File: config.mk
export PLATFORM = asap7
export DESIGN_NAME = aes_block_streamer
export DESIGN_NICKNAME = d
export VERILOG_FILES = /design/src/rtl/aes_stream_pkg.sv /design/src/rtl/block_pack_unpack.sv /design/src/rtl/aes_block_streamer.sv
export SDC_FILE = /design/constraint.sdc
export NUM_CORES = 1
export LEC_CHECK = 0
export ABC_AREA = 1
export BUFFER_PORTS_ARGS = -buffer_cell BUFx2_ASAP7_75t_R
export CELL_PAD_IN_SITES_DETAIL_PLACEMENT = 1
export CELL_PAD_IN_SITES_GLOBAL_PLACEMENT = 1
export CORE_MARGIN = 1
export CORE_UTILIZATION = 45
export CORNER = TC
export CTS_BUF_LIST = BUFx16f_ASAP7_75t_R
export CTS_CLUSTER_SIZE = 30
export DETAILED_ROUTE_END_ITERATION = 8
export PLACE_DENSITY_LB_ADDON = 0.1
export SLEW_MARGIN = 20
export SYNTH_ARGS = -nofsm -noshare
export SYNTH_HDL_FRONTEND = slang
export SYNTH_SLANG_ARGS = --single-unit
File: constraint.sdc
# times in ps, capacitances in fF
create_clock -name clk -period 500 [get_ports clk]
set_input_delay 100 -clock clk [delete_from_list [all_inputs] [get_ports clk]]
set_output_delay 100 -clock clk [all_outputs]
set_load 10 [all_outputs]
File: src/rtl/aes_stream_pkg.sv
// Shared definitions for the ROM-to-AES block streamer: block geometry,
// FSM state encoding and a byte extraction helper.
package aes_stream_pkg;

   localparam int BLK_BYTES = 16;
   localparam int BLK_W     = 128;

   typedef enum logic [2:0] {
      IDLE,
      FETCH,
      SEND,
      WAIT,
      WRITE,
      DONE
   } state_t;

   // Byte j of a block, byte 0 being the most significant ([127:120]).
   function automatic logic [7:0] byte_of(input logic [BLK_W-1:0] blk, input logic [3:0] j);
      logic [BLK_W-1:0] shifted;
      shifted = blk << {j, 3'b000};
      return shifted[BLK_W-1 -: 8];
   endfunction

endpackage

File: src/rtl/block_pack_unpack.sv
// Datapath for one AES block: a shift-in buffer that packs ciphertext bytes
// MSB first, a load register holding the plaintext, and the byte counter
// that walks the plaintext out one byte per write cycle.
module block_pack_unpack
   import aes_stream_pkg::*;
(
   input  logic             clk,
   input  logic             rst_n,
   input  logic             shift_en_i,
   input  logic [7:0]       shift_byte_i,
   input  logic             load_en_i,
   input  logic [BLK_W-1:0] load_data_i,
   input  logic             cnt_inc_i,
   output logic [BLK_W-1:0] pack_data_o,
   output logic [7:0]       unpack_byte_o,
   output logic [3:0]       cnt_o
);

   logic [BLK_W-1:0] pack_q;
   logic [BLK_W-1:0] unpack_q;
   logic [3:0]       cnt_q;

   // Ciphertext packing: the first byte shifted in ends up in the top byte.
   always_ff @(posedge clk or negedge rst_n) begin
      if (!rst_n)          pack_q <= '0;
      else if (shift_en_i) pack_q <= {pack_q[BLK_W-9:0], shift_byte_i};
   end

   // Plaintext holding register, loaded once per block from the core.
   always_ff @(posedge clk or negedge rst_n) begin
      if (!rst_n)         unpack_q <= '0;
      else if (load_en_i) unpack_q <= load_data_i;
   end

   // Write byte index; wraps to 0 after byte 15 so it is ready for the next block.
   always_ff @(posedge clk or negedge rst_n) begin
      if (!rst_n)         cnt_q <= '0;
      else if (cnt_inc_i) cnt_q <= cnt_q + 4'd1;
   end

   assign pack_data_o   = pack_q;
   assign unpack_byte_o = byte_of(unpack_q, cnt_q);
   assign cnt_o         = cnt_q;

endmodule

File: src/rtl/aes_block_streamer.sv
// Byte-to-block adapter: fetches 16 ciphertext bytes from the shared ROM port
// while granted, hands the block to the AES core, and writes the plaintext
// back byte by byte into the decryption RAM.
module aes_block_streamer
   import aes_stream_pkg::*;
#(
   parameter int IMG_BYTES = 19200,
   parameter int ADDR_W    = 15
) (
   input  logic              clk,
   input  logic              rst_n,
   input  logic              start,
   input  logic              active,
   output logic [ADDR_W-1:0] rom_addr,
   input  logic [7:0]        rom_data,
   output logic              core_in_valid,
   input  logic              core_in_ready,
   output logic [BLK_W-1:0]  core_in_data,
   input  logic              core_out_valid,
   input  logic [BLK_W-1:0]  core_out_data,
   output logic              wr_en,
   output logic [ADDR_W-1:0] wr_addr,
   output logic [7:0]        wr_data,
   output logic              busy,
   output logic              done
);

   localparam int BLK_IDX_W = ADDR_W - 4;
   localparam logic [BLK_IDX_W-1:0] LAST_BLK = BLK_IDX_W'(IMG_BYTES / BLK_BYTES - 1);

   state_t                state_q, state_d;
   logic [BLK_IDX_W-1:0]  blk_q;
   logic [BLK_IDX_W-1:0]  blk_inc;
   logic [4:0]            k_q;       // next byte to issue, 16 = all issued
   logic [4:0]            k_inc, k_dec;
   logic                  pend_q;    // a byte issued last cycle is due back now
   logic [ADDR_W-1:0]     rom_addr_q;
   logic                  done_q;
   logic [3:0]            cnt;

   logic start_acc, issue, capture, discard, load_en, cnt_inc, next_blk;

   assign k_inc   = k_q + 5'd1;
   assign k_dec   = k_q - 5'd1;
   assign blk_inc = blk_q + 1'b1;

   // FSM state register.
   always_ff @(posedge clk or negedge rst_n) begin
      if (!rst_n) state_q <= IDLE;
      else        state_q <= state_d;
   end

   // Next state and per-cycle control strobes. Issue and discard are mutually
   // exclusive because one needs active=1 and the other active=0.
   always_comb begin
      state_d   = state_q;
      start_acc = 1'b0;
      issue     = 1'b0;
      capture   = 1'b0;
      discard   = 1'b0;
      load_en   = 1'b0;
      cnt_inc   = 1'b0;
      next_blk  = 1'b0;
      case (state_q)
         IDLE: begin
            if (start) begin
               start_acc = 1'b1;
               state_d   = FETCH;
            end
         end
         FETCH: begin
            if (active) begin
               capture = pend_q;
               issue   = !k_q[4];
               if (pend_q && k_q[4]) state_d = SEND;
            end else begin
               discard = pend_q;
            end
         end
         SEND: begin
            if (core_in_ready) state_d = WAIT;
         end
         WAIT: begin
            if (core_out_valid) begin
               load_en = 1'b1;
               state_d = WRITE;
            end
         end
         WRITE: begin
            cnt_inc = 1'b1;
            if (cnt == 4'hF) begin
               if (blk_q == LAST_BLK) begin
                  state_d = DONE;
               end else begin
                  next_blk = 1'b1;
                  state_d  = FETCH;
               end
            end
         end
         DONE:    state_d = IDLE;
         default: state_d = IDLE;
      endcase
   end

   // Fetch bookkeeping. rom_addr always shows the byte to issue next; a byte
   // whose return cycle lost the grant is rolled back so it is reissued.
   always_ff @(posedge clk or negedge rst_n) begin
      if (!rst_n) begin
         blk_q      <= '0;
         k_q        <= '0;
         pend_q     <= 1'b0;
         rom_addr_q <= '0;
      end else if (start_acc) begin
         blk_q      <= '0;
         k_q        <= '0;
         pend_q     <= 1'b0;
         rom_addr_q <= '0;
      end else if (next_blk) begin
         blk_q      <= blk_inc;
         k_q        <= '0;
         pend_q     <= 1'b0;
         rom_addr_q <= {blk_inc, 4'd0};
      end else if (issue) begin
         k_q    <= k_inc;
         pend_q <= 1'b1;
         if (k_q[3:0] != 4'hF) rom_addr_q <= {blk_q, k_inc[3:0]};
      end else if (discard) begin
         k_q        <= k_dec;
         pend_q     <= 1'b0;
         rom_addr_q <= {blk_q, k_dec[3:0]};
      end else if (capture) begin
         pend_q <= 1'b0;
      end
   end

   // Completion flag: set on entering DONE, held until the next accepted start.
   always_ff @(posedge clk or negedge rst_n) begin
      if (!rst_n)                done_q <= 1'b0;
      else if (start_acc)        done_q <= 1'b0;
      else if (state_d == DONE)  done_q <= 1'b1;
   end

   block_pack_unpack u_pack (
      .clk          (clk),
      .rst_n        (rst_n),
      .shift_en_i   (capture),
      .shift_byte_i (rom_data),
      .load_en_i    (load_en),
      .load_data_i  (core_out_data),
      .cnt_inc_i    (cnt_inc),
      .pack_data_o  (core_in_data),
      .unpack_byte_o(wr_data),
      .cnt_o        (cnt)
   );

   assign rom_addr      = rom_addr_q;
   assign core_in_valid = (state_q == SEND);
   assign wr_en         = (state_q == WRITE);
   assign wr_addr       = {blk_q, cnt};
   assign busy          = (state_q == FETCH) || (state_q == SEND) ||
                          (state_q == WAIT)  || (state_q == WRITE);
   assign done          = done_q;

endmodule

==> key figures, run 1 <==
Power and ir drop
  – Switching part of the total: between 40% and 50%
  – Pwr Density: between 15,000 and 20,000 nW/um^2
  – Internal power: 0.00204 W
  – Register share of total power: 32.0%
  – Psw: 0.00184 W
  – Leak: 171 nW
  – Clk pwr share: 13.6%
  – Gate power share: 54.4%
  – Worst IR drop on VDD: 9450 uV

Routing
  – Total wire length: 5140 um
  – Pre-antenna DRT Iters: 4
  – M4 WL post-DR: 563 um
  – Via count: 14,700
  – DR vias/cell: 6.72
  – Drt wl/cell: 2.35 um
  – Final ANT Viol Nets: 0
  – Drc violations: 0
  – M2 WL: 1930 um
  – WL M3: 2360 um
  – Starting DRT DRC Count: 430
  – Highest Signal Layer: M5

Timing
  – Slew @ Worst Pin: 401 ps
  – Setup TNS: 0 ps
  – Final Hold Vio Count: 0
  – Period utilization: 97.4%
  – Clock skew: 9.06 ps
  – Max Slew Vio Count: between 70 and 80
  – F_max: approximately 2.1 GHz
  – Crit path time final: 487 ps
  – Final setup viols: 0
  – Slew margin rel.: -25.2%
  – RSZ-0062 raised after global routing: false

Setup path
  – Reg2Reg Depth: 10
  – FF-to-FF Start: u_pack.cnt_o[0]
  – Setup CP Type: flop to output pin
  – Worst EP arrival: 387 ps
  – Data required time of the critical path: 400 ps
  – Worst Setup End Kind: output pin
  – R2r endpoint: rom_addr[11]
  – CP Max Fanout: 11
  – Crit. Startpoint: u_pack.cnt_o[0]
  – Setup crit end: wr_data[4]
  – Critical Path Source Type: flop
  – R2r setup slk: approximately 40 ps

Run
  – Max Cap Viol: 0

Yosys
  – Cell taking the most area after synthesis: DFFASRHQNx1
  – Seq cells post-synth: 296
  – Syn avg cell area: 0.144 um^2
  – Post-synthesis compound-gate area fraction: 20.7%
  – Post-synthesis simple-gate area fraction: 16.8%
  – Ys flop type: DFFASRHQNx1
  – Syn Inst Count: 1,458
  – Yosys cell types: 33
  – Sequential share of the synthesized area: a little over half
  – Async SR Flop Fraction: 100%
  – Share of the synthesized area in the top cell type: 53.5%
  – Top cells by area, synth: DFFASRHQNx1 53%, AO21x1 11%, NOR2x1 6.5%, NAND2x1 5.2%, OA21x2 4.9%
  – Post-synthesis xor/xnor area fraction: 0.764%
  – Post-Syn Area: 210 um^2
  – Largest family of logic cells by synthesized area: compound AO/OA/AOI/OAI gates
  – Adder-Cell Fraction of Synth Area: 0%
  – Yosys warnings: 1

Cells and area
  – Post-route cell area: 254 um^2
  – Fillers: roughly 3,300
  – Area growth, synth to finish: 20.9%
  – Nets@finish: about 2,200
  – # diodes: 0
  – Ratio of cells with drive above 1 in the final layout: roughly a quarter

Floorplanning
  – Core area: between 400 and 500 um^2
  – Die ar.: between 500 and 600 um^2
  – Initial Utilization: 45.7%
  – Row count: 79
  – Die height: around 24 um
  – Chip Width: 23.6 um
  – Num ports: 312

Placed design
  – Placed cell area: 246 um^2
  – Routability congestion estimate: 0.570
  – Dpl hpwl: 3840 um
  – PortBufs: 311

Global routing
  – Grt ovf: 0
  – Global-route wire length before repair: approximately 7900 um
  – Vias in the first global route: 14,000
  – Largest net degree at the start of global routing: about 120
  – GRT Total Usage: 11.0%

Clock tree
  – Hold Buf Count CTS: 0
  – Deepest clock path buffer count: 3
  – Worst skew pair latency: about 76 ps
  – H-tree Lvls: 1
  – Clock buffer count from CTS: 18
  – Reg clk slew, reported paths: ~24 ps
  – Clock sink count: 296
  – CTS tree: built
  – Clock Tree Root: BUFx16f

Outcome
  – Violated checks: max-slew violations
  – Status: finished with violations

Min path
  – Hold Crit Class: input port to asynchronous set/reset pin
[critical path: stages (launching register included)]
cell and delay (ps):
DFFASRHQNx1 91, NOR2x2 49, BUFx3 39, AO22x1 28, OA21x2 23, NOR2x1 16
OAI22x1 18, BUFx2 42
[placed cells by master, fill, tap and decap left out, drive strengths merged, types with 11 or more instances in the layout]
cell,synthesis,routed
TIEHI,1,296
BUF,91,359
AOI22,11,11
DFFASRHQN,296,296
NAND2,135,135
OA21,100,100
AND3,60,60
AOI21,33,33
INV,235,246
AO21,260,260
OAI21,23,23
NOR2,159,160
[final cells by class]
type	instances	area [um^2]	share of cell area [%]
Sequential cell	296	112	44.2
Multi-Input combinational cell	836	80.3	31.7
Timing Repair Buffer	340	25.9	10.2
Tie cell	296	12.9	5.11
Inverter	235	10.4	4.09
Clock buffer	19	6.09	2.40
Tap cell	158	4.61	1.82
Clock inverter	12	1.12	0.443
[timing repair]
action                                  in CTS  in global routing
pin swaps                                    1                  0
cloned                                       1                  0
endpoints found under the setup margin       5                  1
setup buffers                                2                  0
resized for setup                            0                  4
[worst min-delay path by stage]
stage,to,slack (ps)
2_1_floorplan,rom_addr[1],55
3_3_place_gp,rom_addr[0],58
3_5_place_dp,rom_addr[1],59
4_1_cts,rom_addr[5],33
5_1_grt,rom_addr[5],24
6_report,rom_addr[5],24
[flip-flops by register name, indices dropped and copies added (netlist names)]
name                cells
u_pack.pack_data_o    128
u_pack.cnt_o            4
state_q                 3
pend_q                  1
done                    1
blk_q                  11
u_pack.unpack_q       128
k_q                     5
rom_addr               15
[routing by layer]
layer,global-route usage [%],vias to the layer above
M7,0,-
M6,0,0
M5,3.44,0
M4,3.97,216
M3,21.2,884
M2,25.9,8185
M1,-,5444
[logic make-up after synthesis]
group,after synthesis
AO/OA/AOI/OAI,443
other,1
flip-flops,296
AND/OR/NAND/NOR,382
buffers and inverters,326
XOR/XNOR,10
[cell usage after synthesis, types with 2 or more instances]
cell and n:
OA21x2 100, AOI21x1 33, AND2x2 7, XOR2x2 10
OA211x2 3, OR3x1 9, NAND3x2 2, BUFx6f 2
AO22x1 6, BUFx2 87, OAI22x1 3, NOR2x2 2
NAND3x1 4, AOI221x1 2, DFFASRHQNx1 296, NOR3x1 4
INVx1 231, AO21x1 260, AOI22x1 11, INVx2 3
AND3x1 60, NAND2x2 11, NOR2x1 157, OAI21x1 23
NAND2x1 124
[per-stage QoR]
step                      hold slack, ps  worst slack (ps)  cells  total power (W)  util (%)
after floorplan                     55.0               124   1753          0.00298         -
after global placement              57.9              54.9   2158          0.00334      53.5
after detailed placement            58.7              45.3   2158          0.00337      53.5
after CTS                           33.0              11.2   2192          0.00390      55.2
after global routing                23.9              5.99   2192          0.00402      55.2
final                               23.6              12.9   2192          0.00388      55.2
[power groups by stage]
stage / Clock (W) / Sequential, W / Combinational, W
global placement: 0 / 0.00125 / 0.00209
global route: 0.000558 / 0.00126 / 0.00220
finish: 0.000530 / 0.00124 / 0.00211
floorplan: 0 / 0.00122 / 0.00176
detailed placement: 0 / 0.00126 / 0.00211
CTS: 0.000535 / 0.00124 / 0.00212
(Power assumes the default switching activity.)
==> run 2, diff against run 1 <==
- BUFFER_PORTS_ARGS: -buffer_cell BUFx2_ASAP7_75t_R -> -buffer_cell BUFx4_ASAP7_75t_R
==> key figures, run 2 (synthesized netlist as in run 1, its figures left out) <==
Global routing
  – Largest net degree at the start of global routing: 95 (-23%)
  – Vias in the first global route: 14,000 (+0.036%)
  – Global-route wire length before repair: 7840 um (-0.41%)
  – Grt ovf: 0 (unchanged)
  – GRT Total Usage: 10.9% (-0.074 points)

Min path
  – Hold Crit Class: input port to asynchronous set/reset pin

Setup path
  – Worst EP arrival: 388 ps (about the same)
  – R2r endpoint: rom_addr[8]
  – Worst stage delay on the critical path: 65 ps (-27 ps)
  – Worst Setup End Kind: output pin
  – Slowest CP cell: DFFASRHQNx1
  – FF-to-FF Start: u_pack.cnt_o[0]
  – Stages on worst setup path: 9 (+2)
  – Setup crit end: wr_data[4]
  – Top delay family on crit path: buffers and inverters
  – Reg2Reg Depth: 10 (unchanged)
  – Setup CP Type: flop to output pin
  – Cells along the critical path: BUFx4f -> INVx2 -> NOR2x1 -> BUFx4f -> AO22x1 -> OA21x2 -> NOR2x1 -> OAI22x1 -> BUFx4
  – Critical Path Source Type: flop
  – Data required time of the critical path: 400 ps (about the same)
  – Crit. Startpoint: u_pack.cnt_o[0]
  – R2r setup slk: 51 ps (+11 ps)
  – CP Max Fanout: 21 (+10)
  – Buffers and inverters on the worst path: 4 (+2)

Power and ir drop
  – Pwr Density: 15,200 nW/um^2 (-0.42%)
  – Worst IR drop on VDD: 9410 uV (-0.41%)
  – Leak: 189 nW (+11%)

Clock tree
  – Reg clk slew, reported paths: 16 ps (-8 ps)
  – Deepest clock path buffer count: 3 (unchanged)
  – Worst skew pair latency: 76 ps (about the same)
  – H-tree Lvls: 1 (unchanged)
  – Clock Tree Root: BUFx16f
  – Clock sink count: 296 (unchanged)
  – CTS tree: built
  – Clock buffer count from CTS: 18 (unchanged)
  – Hold Buf Count CTS: 0 (unchanged)

Routing
  – Final ANT Viol Nets: 0 (unchanged)
  – Drc violations: 0 (unchanged)
  – M2 WL: 1920 um (-0.93%)
  – Pre-antenna DRT Iters: 4 (unchanged)
  – WL M3: 2350 um (-0.25%)
  – Total wire length: 5150 um (+0.17%)
  – Drt wl/cell: 2.35 um (+0.27%)
  – DR vias/cell: 6.70 (-0.36%)
  – M4 WL post-DR: 575 um (+2.1%)
  – Starting DRT DRC Count: 444 (+3.3%)
  – Via count: 14,700 (-0.45%)

Timing
  – F_max: 2.05 GHz (-0.12%)
  – Max Slew Vio Count: 0 (-100%)
  – RSZ-0062 raised after global routing: false
  – Final setup viols: 0 (unchanged)
  – Period utilization: 97.5% (+0.12 points)
  – Slew @ Worst Pin: 193 ps (-207 ps)
  – Final Hold Vio Count: 0 (unchanged)
  – Slew margin rel.: 39.5% (+65 points)
  – Clock skew: 8.04 ps (-1.02 ps)
  – Crit path time final: 488 ps (+0.577 ps)
  – Setup TNS: 0 ps (unchanged)

Placed design
  – Dpl hpwl: 3840 um (about the same)
  – Routability congestion estimate: 0.583 (+2.2%)
  – Placed cell area: 255 um^2 (+3.7%)
  – PortBufs: 311 (unchanged)

Cells and area
  – Fillers: 3,273 (-2.0%)
  – # diodes: 0 (unchanged)
  – Area growth, synth to finish: 25.0%
  – Ratio of cells with drive above 1 in the final layout: 25.1% (about the same)
  – Most frequent cells in the layout: 310 x BUFx4, 296 x DFFASRHQNx1, 296 x TIEHIx1, 260 x AO21x1, 230 x INVx1
  – Final Util: 57.1% (+1.9 points)
  – Most common cell after layout, fill and taps aside: BUFx4
  – Nets@finish: 2,165 (unchanged)
  – Post-route cell area: 262 um^2 (+3.4%)

Floorplanning
  – Die height: 23.6 um (unchanged)
  – Row count: 79 (unchanged)
  – Chip Width: 23.6 um (unchanged)
  – Num ports: 312 (unchanged)
  – Core area: 460 um^2 (unchanged)
  – Die ar.: 557 um^2 (unchanged)
  – Initial Utilization: 45.7% (unchanged)

Run
  – Max Cap Viol: 0 (unchanged)

Outcome
  – Status: finished, final reports clean
-- run 2: timing repair --
action / in CTS / in global routing
resized for setup: 1 / 4
pin swaps: 1 / 0
setup endpoints to repair: 8 / 8
cloned: 1 / 0
setup buffers: 4 / 0
-- run 2: routing by layer --
layer | global-route usage (%) | share of wire, %
M4 | 4.41 | 11
M3 | 20.8 | 46
M5 | 3.86 | 6.0
M7 | 0 | 0
M6 | 0 | 0
M2 | 25.2 | 37
-- run 2: worst min path at each step --
stage / start / endpoint / slack [ps] / depth (start not counted)
finish: rst_n / rom_addr[5] / 33 / 1
detailed placement: rom_addr[0] / rom_addr[0] / 58 / 1
CTS: rst_n / rom_addr[5] / 31 / 1
global route: rst_n / rom_addr[5] / 31 / 1
global placement: rom_addr[0] / rom_addr[0] / 58 / 1
floorplan: rom_addr[1] / rom_addr[1] / 55 / 1
-- run 2: stage by stage --
stage / std cells / setup slack [ps] / hold slack (ps) / total power, W
6_report: 2190 / 12.4 / 32.9 / 0.00400
5_1_grt: 2190 / 1.76 / 31.0 / 0.00413
4_1_cts: 2190 / 3.46 / 31.4 / 0.00402
3_5_place_dp: 2156 / 40.0 / 57.6 / 0.00349
3_3_place_gp: 2156 / 43.4 / 58.3 / 0.00347
2_1_floorplan: 1753 / 124 / 55.0 / 0.00298
-- run 2: final cells by class --
type | instances | area [um^2] | share of cell area, %
Clock inverter | 10 | 0.671 | 0.256
Tap cell | 158 | 4.61 | 1.76
Tie cell | 296 | 12.9 | 4.94
Clock buffer | 19 | 6.09 | 2.32
Timing Repair Buffer | 340 | 35.0 | 13.4
Sequential cell | 296 | 112 | 42.8
Inverter | 235 | 10.4 | 3.96
Multi-Input combinational cell | 836 | 80.3 | 30.6
-- run 2: power breakdown --
group / internal, W / switching, W
combinational: 0.000850 / 0.00139
sequential: 0.00104 / 0.000199
clock: 0.000269 / 0.000251
-- run 2: worst reg2reg max path, stage by stage, from the launching register on --
cell	delay (ps)
DFFASRHQNx1	63
BUFx3	29
NOR2x1	52
AND2x4	46
NAND2x2	16
INVx3	13
OAI21x1	28
NAND3x2	44
NAND2x2	84
NAND2x1	36
NAND2x1	19
